[config.mk]
export PLATFORM = asap7
export DESIGN_NAME = alu_host_driver
export DESIGN_NICKNAME = d
export VERILOG_FILES = /design/src/rtl/alu_pkg.sv /design/src/rtl/alu_host_driver.sv
export SDC_FILE = /design/constraint.sdc
export NUM_CORES = 1
export LEC_CHECK = 0
export BUFFER_PORTS_ARGS = -buffer_cell BUFx3_ASAP7_75t_R
export CORE_MARGIN = 1
export CORE_UTILIZATION = 40
export CORNER = TC
export CTS_CLUSTER_SIZE = 40
export DETAILED_ROUTE_END_ITERATION = 6
export GPL_TIMING_DRIVEN = 0
export PLACE_DENSITY_LB_ADDON = 0.05
export SLEW_MARGIN = 10
export SYNTH_ARGS = -nofsm -noshare
export SYNTH_HDL_FRONTEND = slang
export SYNTH_SLANG_ARGS = --single-unit
[constraint.sdc]
# times in ps, capacitances in fF
create_clock -name clk -period 290 [get_ports clk]
set_input_delay 29 -clock clk [delete_from_list [all_inputs] [get_ports clk]]
set_output_delay 29 -clock clk [all_outputs]
set_load 1 [all_outputs]
[src/rtl/alu_pkg.sv]
// Shared definitions for the serial ALU operand interface: opcodes,
// host-driver state encoding and the two-byte-result helper.
package alu_pkg;

  // Opcode carried on req_op / alu_op.
  typedef enum logic [1:0] {
    OP_ADD = 2'b00,
    OP_SUB = 2'b01,
    OP_MUL = 2'b10,
    OP_DIV = 2'b11
  } op_t;

  // Host-driver sequencing states.
  typedef enum logic [2:0] {
    ST_IDLE    = 3'd0,
    ST_BEAT_A  = 3'd1,
    ST_BEAT_B  = 3'd2,
    ST_WAIT    = 3'd3,
    ST_CAPT_LO = 3'd4,
    ST_RESP    = 3'd5
  } drv_state_t;

  // Mul and div return two result bytes (hi/rem first, then lo/quot).
  function automatic logic is_two_byte(input op_t op);
    return op[1];
  endfunction

endpackage

[src/rtl/alu_host_driver.sv]
// Purpose: turns one parallel (op, A, B) request into the ALU's two-beat operand
// sequence, collects the 1- or 2-byte result and returns it on a valid/ready port.
// Latency: accept->rsp_valid is 3 cycles (add/sub) or 4 (mul/div) plus ALU compute.
// Backpressure: req_ready only in IDLE; the response is held until rsp_ready.
// Optional: ALU_HOST_DRIVER_TIMEOUT_EN adds a WAIT-state timeout (TIMEOUT_CYCLES).
module alu_host_driver
  import alu_pkg::*;
#(
  parameter int TIMEOUT_CYCLES = 64,
  parameter int CNT_W          = 7
) (
  input  logic        clk,
  input  logic        rst,
  input  logic        req_valid,
  output logic        req_ready,
  input  logic [1:0]  req_op,
  input  logic [7:0]  req_a,
  input  logic [7:0]  req_b,
  output logic [1:0]  alu_op,
  output logic [7:0]  alu_in,
  output logic        alu_valid,
  input  logic [7:0]  alu_o,
  input  logic        alu_ready,
  output logic        rsp_valid,
  input  logic        rsp_ready,
  output logic [15:0] rsp_data,
  output logic        rsp_err
);

  // The wait counter must be able to represent the timeout value.
  localparam bit CFG_OK = (TIMEOUT_CYCLES > 0) && (TIMEOUT_CYCLES < (1 << CNT_W));
  generate
    if (!CFG_OK) begin : g_bad_cnt_w
      $error("alu_host_driver: CNT_W cannot hold TIMEOUT_CYCLES");
    end
  endgenerate

  drv_state_t  state_q, state_d;
  op_t         op_q, op_d;
  logic [7:0]  a_q, a_d;
  logic [7:0]  b_q, b_d;
  logic [15:0] rsp_data_q, rsp_data_d;
  logic        rsp_err_q, rsp_err_d;

`ifdef ALU_HOST_DRIVER_TIMEOUT_EN
  logic [CNT_W-1:0] cnt_q, cnt_d;
  localparam logic [CNT_W-1:0] CNT_LAST = CNT_W'(TIMEOUT_CYCLES - 1);
`endif

  // Next-state, operand capture, result capture and pin drive.
  always_comb begin
    state_d    = state_q;
    op_d       = op_q;
    a_d        = a_q;
    b_d        = b_q;
    rsp_data_d = rsp_data_q;
    rsp_err_d  = rsp_err_q;
`ifdef ALU_HOST_DRIVER_TIMEOUT_EN
    cnt_d      = cnt_q;
`endif
    req_ready  = 1'b0;
    alu_valid  = 1'b0;
    alu_in     = 8'h00;
    alu_op     = 2'b00;
    rsp_valid  = 1'b0;

    case (state_q)
      ST_IDLE: begin
        // Not ready while reset is held, even though the state reads IDLE.
        req_ready = !rst;
        if (req_valid) begin
          op_d    = op_t'(req_op);
          a_d     = req_a;
          b_d     = req_b;
          state_d = ST_BEAT_A;
        end
      end

      ST_BEAT_A: begin
        alu_valid = 1'b1;
        alu_in    = a_q;
        alu_op    = op_q;
        state_d   = ST_BEAT_B;
      end

      ST_BEAT_B: begin
        alu_in  = b_q;
        alu_op  = op_q;
`ifdef ALU_HOST_DRIVER_TIMEOUT_EN
        cnt_d   = '0;
`endif
        state_d = ST_WAIT;
      end

      ST_WAIT: begin
        alu_in = b_q;
        alu_op = op_q;
        if (alu_ready) begin
          // A ready on the expiry cycle still takes the normal capture path.
          rsp_err_d = 1'b0;
          if (is_two_byte(op_q)) begin
            rsp_data_d = {alu_o, 8'h00};
            state_d    = ST_CAPT_LO;
          end else begin
            rsp_data_d = {8'h00, alu_o};
            state_d    = ST_RESP;
          end
        end
`ifdef ALU_HOST_DRIVER_TIMEOUT_EN
        else if (cnt_q == CNT_LAST) begin
          rsp_err_d  = 1'b1;
          rsp_data_d = 16'hFFFF;
          state_d    = ST_RESP;
        end else begin
          cnt_d = cnt_q + CNT_W'(1);
        end
`endif
      end

      ST_CAPT_LO: begin
        // The ALU must deliver the low byte back-to-back with the high byte.
        alu_in = b_q;
        alu_op = op_q;
        if (alu_ready) begin
          rsp_data_d[7:0] = alu_o;
        end else begin
          rsp_err_d = 1'b1;
        end
        state_d = ST_RESP;
      end

      ST_RESP: begin
        rsp_valid = 1'b1;
        if (rsp_ready) begin
          rsp_err_d = 1'b0;
          state_d   = ST_IDLE;
        end
      end

      default: begin
        state_d = ST_IDLE;
      end
    endcase
  end

  // State and datapath registers; reset clears everything at once.
  always_ff @(posedge clk or posedge rst) begin
    if (rst) begin
      state_q    <= ST_IDLE;
      op_q       <= OP_ADD;
      a_q        <= 8'h00;
      b_q        <= 8'h00;
      rsp_data_q <= 16'h0000;
      rsp_err_q  <= 1'b0;
    end else begin
      state_q    <= state_d;
      op_q       <= op_d;
      a_q        <= a_d;
      b_q        <= b_d;
      rsp_data_q <= rsp_data_d;
      rsp_err_q  <= rsp_err_d;
    end
  end

`ifdef ALU_HOST_DRIVER_TIMEOUT_EN
  // Wait-cycle counter for the timeout abort.
  always_ff @(posedge clk or posedge rst) begin
    if (rst) begin
      cnt_q <= '0;
    end else begin
      cnt_q <= cnt_d;
    end
  end
`endif

  assign rsp_data = rsp_data_q;
  assign rsp_err  = rsp_err_q;

endmodule

; Word-level counts from Yosys, hierarchy flattened
; Index checks and enable logic that the tools add are counted.
[word_totals]
reg_bits = 38
in_bits = 31
output_inout_bits = 30
wordCells = 46
[op_classes]
n_eq_ne = 10
n_mux = 18
n_reduce_logical = 11
[op_table]
columns = cell, count
row1 = case mux 8 bit (2 select lines), 2
row2 = case mux 3 bit (6 select lines), 1
row3 = two-way mux 16 bit, 1
row4 = two-way mux 8 bit, 2
row5 = inequality test 2 bit (second input constant), 5
row6 = two-way mux 3 bit, 3
row7 = two-way mux 1 bit, 7
row8 = equality test 3 x 2 -> 1 bit (second input constant), 2
row9 = equality test 3 bit (second input constant), 2
row10 = AND reduction 3 bit, 2
row11 = AND reduction 2 bit, 2
row12 = AND reduction 4 bit, 1
row13 = OR reduction 4 bit, 1
row14 = equality test 3 x 1 -> 1 bit (second input constant), 1
row15 = logical NOT 3 bit, 1
row16 = case mux 1 bit (3 select lines), 1
row17 = nonzero test 3 bit, 1
row18 = OR reduction 3 bit, 1
row19 = two-way mux 2 bit, 1
row20 = nonzero test 2 bit, 1
row21 = logical NOT 1 bit, 1

; Depth between registers and ports, before layout
; Gate-level depths: netlist (run 1).
[logic_depth]
ltp_word = 3
ltp_mapped = 6
mapped_depth_nobuf = 4

; Worst setup path before layout (run 1)
; Ideal clock, no wire load.
[synth_path]
path_type = reg-to-reg
start = reg state_q[2]
end = reg a_q[3]
setup_time_ps = 18.8
arrival_ps = 204.6
required_ps = 271.2
slack_ps = 66.6
path_stages_with_launch = 7
n_path_buf = 2
period_less_slack_ps = 223.4
path_cell_list = DFFASRHQNx1 > BUFx6f > AND3x2 > NAND2x2 > BUFx3 > NAND2x1 > OA21x2
[synth_via]
elab_chain_len = 2
[synth_rtl]
columns = element, line
row1 = "start, declared", alu_host_driver.sv:38  ; drv_state_t state_q, state_d;
row2 = "start signal, assigned", alu_host_driver.sv:156  ; state_q <= state_d;
row3 = logical NOT 3 bit, alu_host_driver.sv:67  ; case (state_q)
row4 = AND reduction 2 bit (no source line), n/a
row5 = "end signal, assigned", alu_host_driver.sv:151  ; a_q <= 8'h00;
row6 = "end signal, assigned", alu_host_driver.sv:158  ; a_q <= a_d;
row7 = "end, declared", alu_host_driver.sv:40  ; logic [7:0] a_q, a_d;
; No other way between the ends.
; A chain may end at the register's enable or synchronous reset.

; Worst setup path after layout (run 1)
[layout_path]
start = reg state_q[1]
end = out alu_in[3]
[layout_via]
elab_chain_len = 3
word_cells_on_any_way = 6
cone_classes = eq/ne: 4 / mux: 1 / reduce/logical: 1
[layout_rtl]
columns = element, line
row1 = equality test 3 x 2 -> 1 bit / equality test 3 bit (equally long branches), alu_host_driver.sv:67
row2 = OR reduction 3 bit (no source line), n/a
row3 = case mux 8 bit (2 select lines) *, alu_host_driver.sv:67
row4 = "end, declared", alu_host_driver.sv:20  ; output logic [7:0] alu_in,
; Every way passes the cells marked *; elsewhere a longest branch is shown, timed or not.

==> results of run 1 <==
Yosys cell counts, types with 2 or more instances:
cell	instances	area (sq um)
OAI21x1	2	0.233
AO21x2	16	1.63
DFFASRHQNx1	38	14.4
AND3x1	11	0.962
BUFx3	2	0.175
INVx1	22	0.962
OR3x1	4	0.350
AND2x2	2	0.175
AOI21x1	2	0.233
BUFx2	3	0.219
NAND2x1	20	1.75
AO21x1	4	0.350
BUFx6f	5	0.729
OA21x2	21	2.14
OA211x2	9	1.05
OAI22x1	8	1.17
power by group through the flow:
stage | Sequential (mW) | Clock [mW] | Combinational, mW
after global placement | 0.313 | 0 | 0.513
after global routing | 0.312 | 0.102 | 0.577
after detailed placement | 0.313 | 0 | 0.515
after floorplan | 0.309 | 0 | 0.356
after CTS | 0.307 | 0.0978 | 0.528
final | 0.308 | 0.0965 | 0.548
layer usage:
| metal | routed length, microns | global-route usage (%) | up-vias |
|---|---|---|---|
| M7 | 0 | 0 | - |
| M6 | 0 | 0 | 0 |
| M5 | 29 | 2.80 | 0 |
| M4 | 55 | 3.33 | 34 |
| M3 | 263 | 12.1 | 125 |
| M2 | 214 | 14.2 | 1156 |
| M1 | - | - | 845 |
cells in the final DEF (no fill, tap or decap):
cell | synthesis | final
OA211x2 | 9 | 9
AO22x1 | 1 | 1
OAI21x1 | 2 | 2
BUFx2 | 3 | 33
DFFASRHQNx1 | 38 | 38
BUFx10 | 0 | 1
AO21x1 | 4 | 4
AND3x1 | 11 | 11
AND4x1 | 1 | 1
AND4x2 | 1 | 1
TIEHIx1 | 1 | 38
INVx2 | 0 | 2
NOR2x2 | 1 | 1
OR2x2 | 1 | 1
NAND2x1 | 20 | 19
INVx1 | 22 | 20
AND2x2 | 2 | 2
AND3x2 | 1 | 1
OAI22x1 | 8 | 8
NAND2x2 | 1 | 2
INVx5 | 1 | 1
AOI211x1 | 1 | 1
INVx6 | 0 | 1
BUFx6f | 5 | 6
BUFx8 | 0 | 1
AO21x2 | 16 | 16
BUFx3 | 2 | 68
OR3x1 | 4 | 4
OA21x2 | 21 | 22
AOI21x1 | 2 | 2
BUFx16f | 0 | 1
through the flow:
stage	power [mW]	util, %	cells	hold slack (ps)
2_1_floorplan	0.665	-	217	39.7
3_3_place_gp	0.825	54.4	337	54.7
3_5_place_dp	0.828	54.9	338	41.0
4_1_cts	0.933	58.5	367	0.275
5_1_grt	0.990	60.0	378	0.437
6_report	0.952	60.0	378	3.64
worst min path at each step:
stage	start	to	slack [ps]	cells past startpoint
6_report	alu_o[1]	rsp_data[9]$_DFFE_PP0P_	4	3
5_1_grt	alu_o[5]	rsp_data[13]$_DFFE_PP0P_	0.4	3
2_1_floorplan	req_a[0]	a_q[0]$_DFFE_PP0P_	40	1
3_3_place_gp	req_a[2]	a_q[2]$_DFFE_PP0P_	55	2
3_5_place_dp	rst	b_q[4]$_DFFE_PP0P_	41	2
4_1_cts	alu_ready	state_q[0]$_DFFE_PP0P_	0.3	3
critical path, cell delays in order, from the launching register on:
cell	delay, ps
DFFASRHQNx1	64
BUFx6f	24
INVx6	9
OR3x1	38
BUFx3	31
OAI22x1	14
BUFx3	22
kinds of logic (layout without fill, tap and decap cells):
| family | after synthesis | in the layout | share of synthesized area, % |
|---|---|---|---|
| compound gates | 64 | 65 | 25.6 |
| buf+inv | 34 | 134 | 8.14 |
| flops | 38 | 38 | 51.9 |
| other cells | 1 | 38 | 0.158 |
| simple gates | 43 | 43 | 14.2 |
registers in the layout, summed over array words and instances, names as in the netlist:
register	cells
rsp_err	1
op_q	2
a_q	8
state_q	3
b_q	8
rsp_data	16
final cells by class:
class | count | share of cell area [%]
Tie cell | 38 | 4.14
Clock buffer | 8 | 2.03
Timing Repair Buffer | 93 | 19.9
Multi-Input combinational cell | 108 | 27.9
Buffer | 9 | 2.79
Sequential cell | 38 | 35.9
Inverter | 24 | 3.01
Tap cell | 60 | 4.36
timing repair:
item,CTS,global route
hold buffers,21,5
resized for setup,4,6
setup buffers,0,5
pin swaps,0,6
setup endpoints to repair,11,10
cloned,1,1
endpoints found under the hold margin,30,5
==> metrics.md, run 1 <==
| Metric | Value |
|---|---|
| GRT Resource Usage Total | 6.59% |
| Register area share after synthesis | 51.9% |
| Maxcap violations | 0 |
| CTS H-tree depth | 2 |
| Worst EP required | 261 ps |
| ANT cells | 0 |
| Max Transition Viols Final | 0 |
| Fin area | between 40 and 50 sq um |
| Worst flop-to-flop path startpoint | state_q[1]$_DFFE_PP0P_ |
| Leakage power | 31.2 nW |
| Worst-skew pair later-pin latency | 53 ps |
| Flop pwr share | 32.3% |
| Vias in the first global route | 2013 |
| CTS max path bufs | 2 |
| Asr flop ratio synth | 100% |
| Clk root buf | BUFx2 |
| CP Launch Point | state_q[1]$_DFFE_PP0P_ |
| Boundary pin count | 61 |
| Dpl hpwl | 417 microns |
| Clk pwr share | 10.1% |
| Crit-path max FO | 7 |
| Final global-route overflow total | 0 |
| Number of library cell types mapped by synthesis | 27 |
| Worst-margin pin slew | 76.3 ps |
| Sum Neg Setup Slack | 0 ps |
| TritonCTS Sinks | 38 |
| DP Area | roughly 37 sq um |
| Critical Path End Type | primary output |
| Register area | 14.4 sq um |
| Final #Nets | 348 |
| Die area | 107 sq um |
| Switching Share | 35.3% |
| Top FF cell, synth | DFFASRHQNx1 |
| DRC | 0 |
| GP Congestion | around 0.55 |
| VDD IR max | just over 4 mV |
| Pre-CTS setup slack | 42.0 ps |
| Final wirelength | 561 microns |
| Power share of the combinational group | about 58% |
| Worst setup margin | 4.14 ps |
| Critical path startpoint category | flip-flop |
| Final worst path period share | between 90% and 100% |
| Status | finished clean |
| Crit path arrival time | around 260 ps |
| CTS Buf Count | 5 |
| Cells after Synth | 180 |
| PD cells | between 20000 and 25000 mW/mm^2 |
| Largest net degree at the start of global routing | 29 |
| Clk_skew | 4.74 ps |
| Die Ht | ~10 microns |
| Synthesized area | 27.8 sq um |
| Row Count | 30 |
| Fraction of layout cells with a size suffix above 1 | 53.1% |
| Syn avg cell area | 0.154 sq um |
| Area Growth Syn to Fin | 44.7% |
| Post-synthesis register bit count | 38 |
| Port bufs | 60 |
| Worst setup path end | alu_in[3] |
| NetSw | between 0.3 and 0.4 mW |
| Initial Util | 41.5% |
| R2r endpoint | rsp_data[8]$_DFFE_PP0P_ |
| Minimum clock period | roughly 290 ps |
| Drt pass-1 iters | 3 |
| Worst slew margin | roughly three quarters |
| Clock Pin Slew Worst Setup and Hold Paths | approximately 35 ps |
| Core Box Area | between 60 and 70 sq um |
| R2R cell count | 8 |
| CTS tree | done |
| Crit Path Category | reg2out |
| Final setup viols | 0 |
| Fill cells | about 380 |
| Drt via density | between 5 and 6 |
| Vias | 2160 |
| Total internal power | slightly above 0.6 mW |
| Unrepaired setup endpoints after global routing | yes |
| HP Class | in2reg |
| Multi-input logic area | 11.2 sq um |
| Starting DRT DRC Count | 38 |
| FMAX | 3500 MHz |
| Final ANT Viol Nets | 0 |
| Wire per inst | 1.48 microns |
| Yosys warns | 1 |
| Reg2reg setup slack | 20 ps |
| First-pass GRT wire length | approximately 910 microns |
| DIE WIDTH | 10.3 microns |
| Hold Fails Final Rpt | 0 |
(Power assumes the default switching activity.)
==> run 2, diff against run 1 <==
--- a/config.mk
+++ b/config.mk
@@ -12,6 +12,7 @@
 export CTS_CLUSTER_SIZE = 40
 export DETAILED_ROUTE_END_ITERATION = 6
 export GPL_TIMING_DRIVEN = 0
+export MAX_ROUTING_LAYER = M5
 export PLACE_DENSITY_LB_ADDON = 0.05
 export SLEW_MARGIN = 10
 export SYNTH_ARGS = -nofsm -noshare
==> metrics.md, run 2 (synthesis gave the netlist of run 1 again) <==
| Metric | Value |
|---|---|
| VDD IR max | 3.82 mV (-8.1%) |
| Clk_skew | 4.94 ps (+0.204 ps) |
| Final global-route overflow total | 0 (unchanged) |
| Vias in the first global route | 2010 (-0.15%) |
| Worst-skew pair later-pin latency | 53 ps (about the same) |
| Max Transition Viols Final | 0 (unchanged) |
| Critical Path End Type | primary output |
| Worst EP required | 261 ps (about the same) |
| Wire per inst | 1.48 microns (-0.45%) |
| Max FFs per register | 16 (unchanged) |
| Hold Slack | 3.98 ps (+0.335 ps) |
| Starting DRT DRC Count | 46 (+21%) |
| Worst setup margin | 3.20 ps (-0.931 ps) |
| Flop pwr share | 32.4% (about the same) |
| Power share of the combinational group | 57.4% (-0.2 points) |
| DRC | 0 (unchanged) |
| Fraction of layout cells with a size suffix above 1 | 53.0% (-0.15 points) |
| Switching Share | 35.3% (about the same) |
| Hold Fails Final Rpt | 0 (unchanged) |
| Largest net degree at the start of global routing | 29 (unchanged) |
| Clk root buf | BUFx2 |
| CTS max path bufs | 2 (unchanged) |
| Leakage power | 31.1 nW (-0.33%) |
| Clock Pin Slew Worst Setup and Hold Paths | 35 ps (about the same) |
| Final ANT Viol Nets | 0 (unchanged) |
| TritonCTS Sinks | 38 (unchanged) |
| Dpl hpwl | 417 microns (unchanged) |
| Drt pass-1 iters | 3 (unchanged) |
| FMAX | 3490 MHz (-0.32%) |
| Final #Nets | 347 (-0.29%) |
| Final setup viols | 0 (unchanged) |
| DIE WIDTH | 10.3 microns (unchanged) |
| Critical path startpoint category | flip-flop |
| PD cells | 23700 mW/mm^2 (-0.17%) |
| Crit-path max FO | 7 (unchanged) |
| Boundary pin count | 61 (unchanged) |
| HP Class | in2reg |
| First-pass GRT wire length | 912 microns (+0.11%) |
| Core Box Area | 66.9 sq um (unchanged) |
| GRT Resource Usage Total | 8.55% (+2.0 points) |
| Vias | 2124 (-1.7%) |
| Final Power | 0.948 mW (-0.39%) |
| Initial Util | 41.5% (unchanged) |
| NetSw | 0.335 mW (-0.36%) |
| Clk pwr share | 10.2% (about the same) |
| CTS tree | done |
| Area Growth Syn to Fin | 44.4% |
| Die Ht | 10.3 microns (unchanged) |
| CTS H-tree depth | 2 (unchanged) |
| Drt via density | 5.63 (-1.4%) |
| Minimum clock period | 287 ps (+0.931 ps) |
| Status | finished clean |
| GP Congestion | 0.563 (+3.3%) |
| Maxcap violations | 0 (unchanged) |
| Row Count | 30 (unchanged) |
| Total internal power | 0.614 mW (-0.41%) |
| Crit Path Category | reg2out |
| Port bufs | 60 (unchanged) |
| CTS Buf Count | 5 (unchanged) |
| Final wirelength | 557 microns (-0.71%) |
| Commonest non-fill, non-tap cells in the layout | 67 x BUFx3, 38 x DFFASRHQNx1, 38 x TIEHIx1 |
| Worst-margin pin slew | 76.5 ps (+0.217 ps) |
| ANT cells | 0 (unchanged) |
| Unrepaired setup endpoints after global routing | yes |
| Crit path arrival time | 258 ps (about the same) |
| Most common library cell in the layout ignoring fill and taps | BUFx3 |
| Pre-CTS setup slack | 41.9 ps (-0.0625 ps) |
| Die area | 107 sq um (unchanged) |
| Worst slew margin | 76.1% (about the same) |
| Final worst path period share | 98.9% (+0.32 points) |
## run 2: cell types whose count changed in the layout (fill, tap and decap cells not counted), sizes merged
cell	change
BUF	-1
## run 2: power groups by stage
stage	combinational [mW]	clock, mW	sequential [mW]
after floorplan	0.356	0	0.309
after global placement	0.513	0	0.313
after detailed placement	0.515	0	0.313
after CTS	0.528	0.0978	0.307
after global routing	0.573	0.102	0.312
final	0.544	0.0965	0.308
## run 2: worst paths after layout
check                                        from                       to  slack (ps)  cells past startpoint
max                        state_q[1]$_DFFE_PP0P_                alu_in[3]           3                      6
min                                      alu_o[1]  rsp_data[9]$_DFFE_PP0P_           4                      3
max reg2reg                state_q[2]$_DFFE_PP0P_       a_q[4]$_DFFE_PP0P_          33                      6
min reg2reg                    a_q[2]$_DFFE_PP0P_       a_q[2]$_DFFE_PP0P_          70                      2
max in group asynchronous                     rst  rsp_data[8]$_DFFE_PP0P_         215                      5
min in group asynchronous                     rst       b_q[0]$_DFFE_PP0P_          11                      4
## run 2: worst max-delay path: stages, from the launching register on
cell	delay, ps
DFFASRHQNx1	64
BUFx6f	24
INVx6	10
OR3x1	38
BUFx3	30
OAI22x1	15
BUFx3	22
## run 2: per-layer routing
metal  GRT usage (%)  vias up  routed length [microns]
M3              12.2      120                      257
M7                 -        -                        0
M1                 -      843                        -
M2              14.9     1125                      225
M5              2.65        0                       29
M6                 -        0                        0
M4              2.62       36                       44
## run 2: stage by stage
stage | instances | util [%] | cell area, sq um | setup TNS (ps)
2_1_floorplan | 217 | - | 29.4 | 0
3_3_place_gp | 337 | 54.4 | 36.4 | 0
3_5_place_dp | 338 | 54.9 | 36.7 | 0
4_1_cts | 367 | 58.5 | 39.2 | 0
5_1_grt | 377 | 59.9 | 40.1 | -37.2
6_report | 377 | 59.9 | 40.1 | 0
## run 2: final cells by class
class / instances / area (sq um)
buffer: 9 / 1.12
clock buffer: 8 / 0.816
fill: 377 / 26.8
inverter: 24 / 1.21
multi-input combinational: 108 / 11.2
sequential: 38 / 14.4
tap: 60 / 1.75
tie: 38 / 1.66
timing repair buffer: 92 / 7.90
## run 2: timing repair
action,CTS,global route
hold buffers,21,5
cloned,1,1
pin swaps,0,6
gates resized for setup,4,6
endpoints found under the hold margin,30,5
setup buffers,0,4
setup endpoints to repair,11,10
==> run 3, diff against run 2 <==
--- a/config.mk
+++ b/config.mk
@@ -11,9 +11,9 @@
 export CORNER = TC
 export CTS_CLUSTER_SIZE = 40
 export DETAILED_ROUTE_END_ITERATION = 6
-export GPL_TIMING_DRIVEN = 0
 export MAX_ROUTING_LAYER = M5
 export PLACE_DENSITY_LB_ADDON = 0.05
+export SKIP_CTS_REPAIR_TIMING = 1
 export SLEW_MARGIN = 10
 export SYNTH_ARGS = -nofsm -noshare
 export SYNTH_HDL_FRONTEND = slang
==> metrics.md, run 3 (synthesis gave the netlist of run 1 again) <==
| Metric | Value |
|---|---|
| Die Ht | 10.3 microns (unchanged) |
| Area Growth Syn to Fin | 41.8% |
| Most Frequent Cell on Critical Path | BUFx3 |
| Row Count | 30 (unchanged) |
| VDD IR max | 4.48 mV (+17%) |
| WL M2 | 237 microns (+5.3%) |
| Drt pass-1 iters | 4 (+1) |
| Max Transition Viols Final | 0 (unchanged) |
| Wire per inst | 1.52 microns (+3.2%) |
| HP Class | in2reg |
| Crit-path max FO | 6 (-1) |
| Clock Pin Slew Worst Setup and Hold Paths | 36 ps (about the same) |
| M3 Wirelength | 264 microns (+2.7%) |
| Clk pwr share | 10.4% (+0.2 points) |
| Vias in the first global route | 1916 (-4.7%) |
| Multi-input logic area | 11.2 sq um (unchanged) |
| GRT Resource Usage Total | 8.26% (-0.29 points) |
| CTS max path bufs | 2 (unchanged) |
| Leakage power | 29.8 nW (-4.3%) |
| DP Area | 35.9 sq um (-2.2%) |
| Flop pwr share | 33.9% (+1.5 points) |
| DRC | 0 (unchanged) |
| Starting DRT DRC Count | 40 (-13%) |
| Fin area | 39.4 sq um (-1.8%) |
| Initial Util | 41.5% (unchanged) |
| Critical Path End Type | primary output |
| Status | finished, violations left |
| Core Box Area | 66.9 sq um (unchanged) |
| Final #Nets | 344 (-0.86%) |
| Critical path startpoint category | flip-flop |
| Power share of the combinational group | 55.7% (-1.7 points) |
| Vias | 2160 (+1.7%) |
| Final global-route overflow total | 0 (unchanged) |
| Die area | 107 sq um (unchanged) |
| Dpl hpwl | 420 microns (+0.60%) |
| Max FFs per register | 16 (unchanged) |
| Worst setup margin | -2.18 ps (-5.38 ps) |
| Most common library cell in the layout ignoring fill and taps | BUFx3 |
| Highest metal used | M5 |
| PD cells | 23800 mW/mm^2 (+0.40%) |
| Final worst path period share | 101% (+1.9 points) |
| Worst EP required | 261 ps (about the same) |
| Worst-skew pair later-pin latency | 53 ps (about the same) |
| DIE WIDTH | 10.3 microns (unchanged) |
| Largest net degree at the start of global routing | 39 (+34%) |
| Crit Path Category | reg2out |
| Unrepaired setup endpoints after global routing | yes |
| Final ANT Viol Nets | 0 (unchanged) |
| Crit path max-delay cell type | DFFASRHQNx1 |
| Critical path's largest stage delay | 87 ps (+23 ps) |
| Hold Fails Final Rpt | 0 (unchanged) |
| Total internal power | 0.601 mW (-2.0%) |
| Maxcap violations | 0 (unchanged) |
| Fraction of layout cells with a size suffix above 1 | 51.9% (-1.1 points) |
| Reg2reg setup slack | 18 ps (-15 ps) |
| Fill cells | 370 (-1.9%) |
| Cells after DPL | 333 (-1.5%) |
| Crit-path cells | INVx3 -> OR3x1 -> BUFx3 -> OAI22x1 -> BUFx3 |
| Crit path arrival time | 263 ps (+5 ps) |
| GP Congestion | 0.579 (+2.8%) |
| Worst slew margin | 65.3% (-11 points) |
| Port bufs | 60 (unchanged) |
| Drt via density | 5.78 (+2.5%) |
| Minimum clock period | 292 ps (+5.38 ps) |
| Worst-margin pin slew | 111 ps (+34.6 ps) |
| Register area | 14.4 sq um (unchanged) |
| FMAX | 3420 MHz (-1.8%) |
| CTS H-tree depth | 2 (unchanged) |
| Clk root buf | BUFx2 |
| M4 routed WL | 38 microns (-14%) |
| NetSw | 0.334 mW (-0.24%) |
| Boundary pin count | 61 (unchanged) |
| First-pass GRT wire length | 877 microns (-3.8%) |
| CTS tree | done |
| TritonCTS Sinks | 38 (unchanged) |
| Commonest non-fill, non-tap cells in the layout | 69 x BUFx3, 38 x DFFASRHQNx1, 38 x TIEHIx1 |
| ANT cells | 0 (unchanged) |
| CTS Buf Count | 5 (unchanged) |
| Clk_skew | 5.09 ps (+0.146 ps) |
| Switching Share | 35.7% (+0.41 points) |
| Final setup viols | 8 (+8) |
| Post-Layout Cell Count | 374 (-0.80%) |
| Failing checks | setup timing |
| Final wirelength | 570 microns (+2.3%) |
## run 3: worst max-delay path, delay by kind of cell (launching register included)
family	cells	cell delay (ps)
AOI/OAI and AO/OA	1	14
DFF	1	87
and+or+nand+nor	1	38
buffers and inverters	3	70
## run 3: area by class of cell
class / instances / share of cell area [%]
sequential: 38 / 36.6
multi-input combinational: 108 / 28.5
timing repair buffer: 98 / 21.3
tap: 60 / 4.44
tie: 38 / 4.22
inverter: 24 / 2.89
clock buffer: 7 / 1.89
clock inverter: 1 / 0.222
## run 3: power groups by stage
stage	Combinational (mW)	Clock (mW)	Sequential [mW]
floorplan	0.356	0	0.309
global placement	0.483	0	0.325
detailed placement	0.485	0	0.325
CTS	0.486	0.0998	0.320
global route	0.547	0.103	0.321
finish	0.521	0.0974	0.317
## run 3: path summary, 6_finish.rpt
check                                       start                       end  cells after the start
setup reg to reg           state_q[1]$_DFFE_PP0P_   rsp_data[2]$_DFFE_PP0P_                      5
hold reg to reg               op_q[0]$_DFFE_PP0P_       op_q[0]$_DFFE_PP0P_                      2
min in group asynchronous                     rst        b_q[0]$_DFFE_PP0P_                      3
setup / recovery           state_q[1]$_DFFE_PP0P_                 alu_in[4]                      5
max in group asynchronous                     rst  rsp_data[10]$_DFFE_PP0P_                      3
hold / removal                          alu_ready       rsp_err$_DFFE_PP0P_                      3
## run 3: metal layers
layer,GRT usage [%],vias up
M1,-,837
M2,14.5,1169
M3,12.0,120
M4,2.13,34
M5,2.57,0
M6,-,0
M7,-,-
## run 3: per-stage QoR
stage	TNS [ps]	power, mW	util [%]	setup slack, ps	hold WS, ps
after CTS	-288	0.906	54.9	-29.2	-12.7
after detailed placement	0	0.810	53.6	35.8	54.9
after floorplan	0	0.665	-	66.6	39.7
final	-7.48	0.935	58.8	-2.18	2.85
after global placement	0	0.808	53.6	34.5	54.7
after global routing	-116	0.971	58.8	-12.0	0.0736
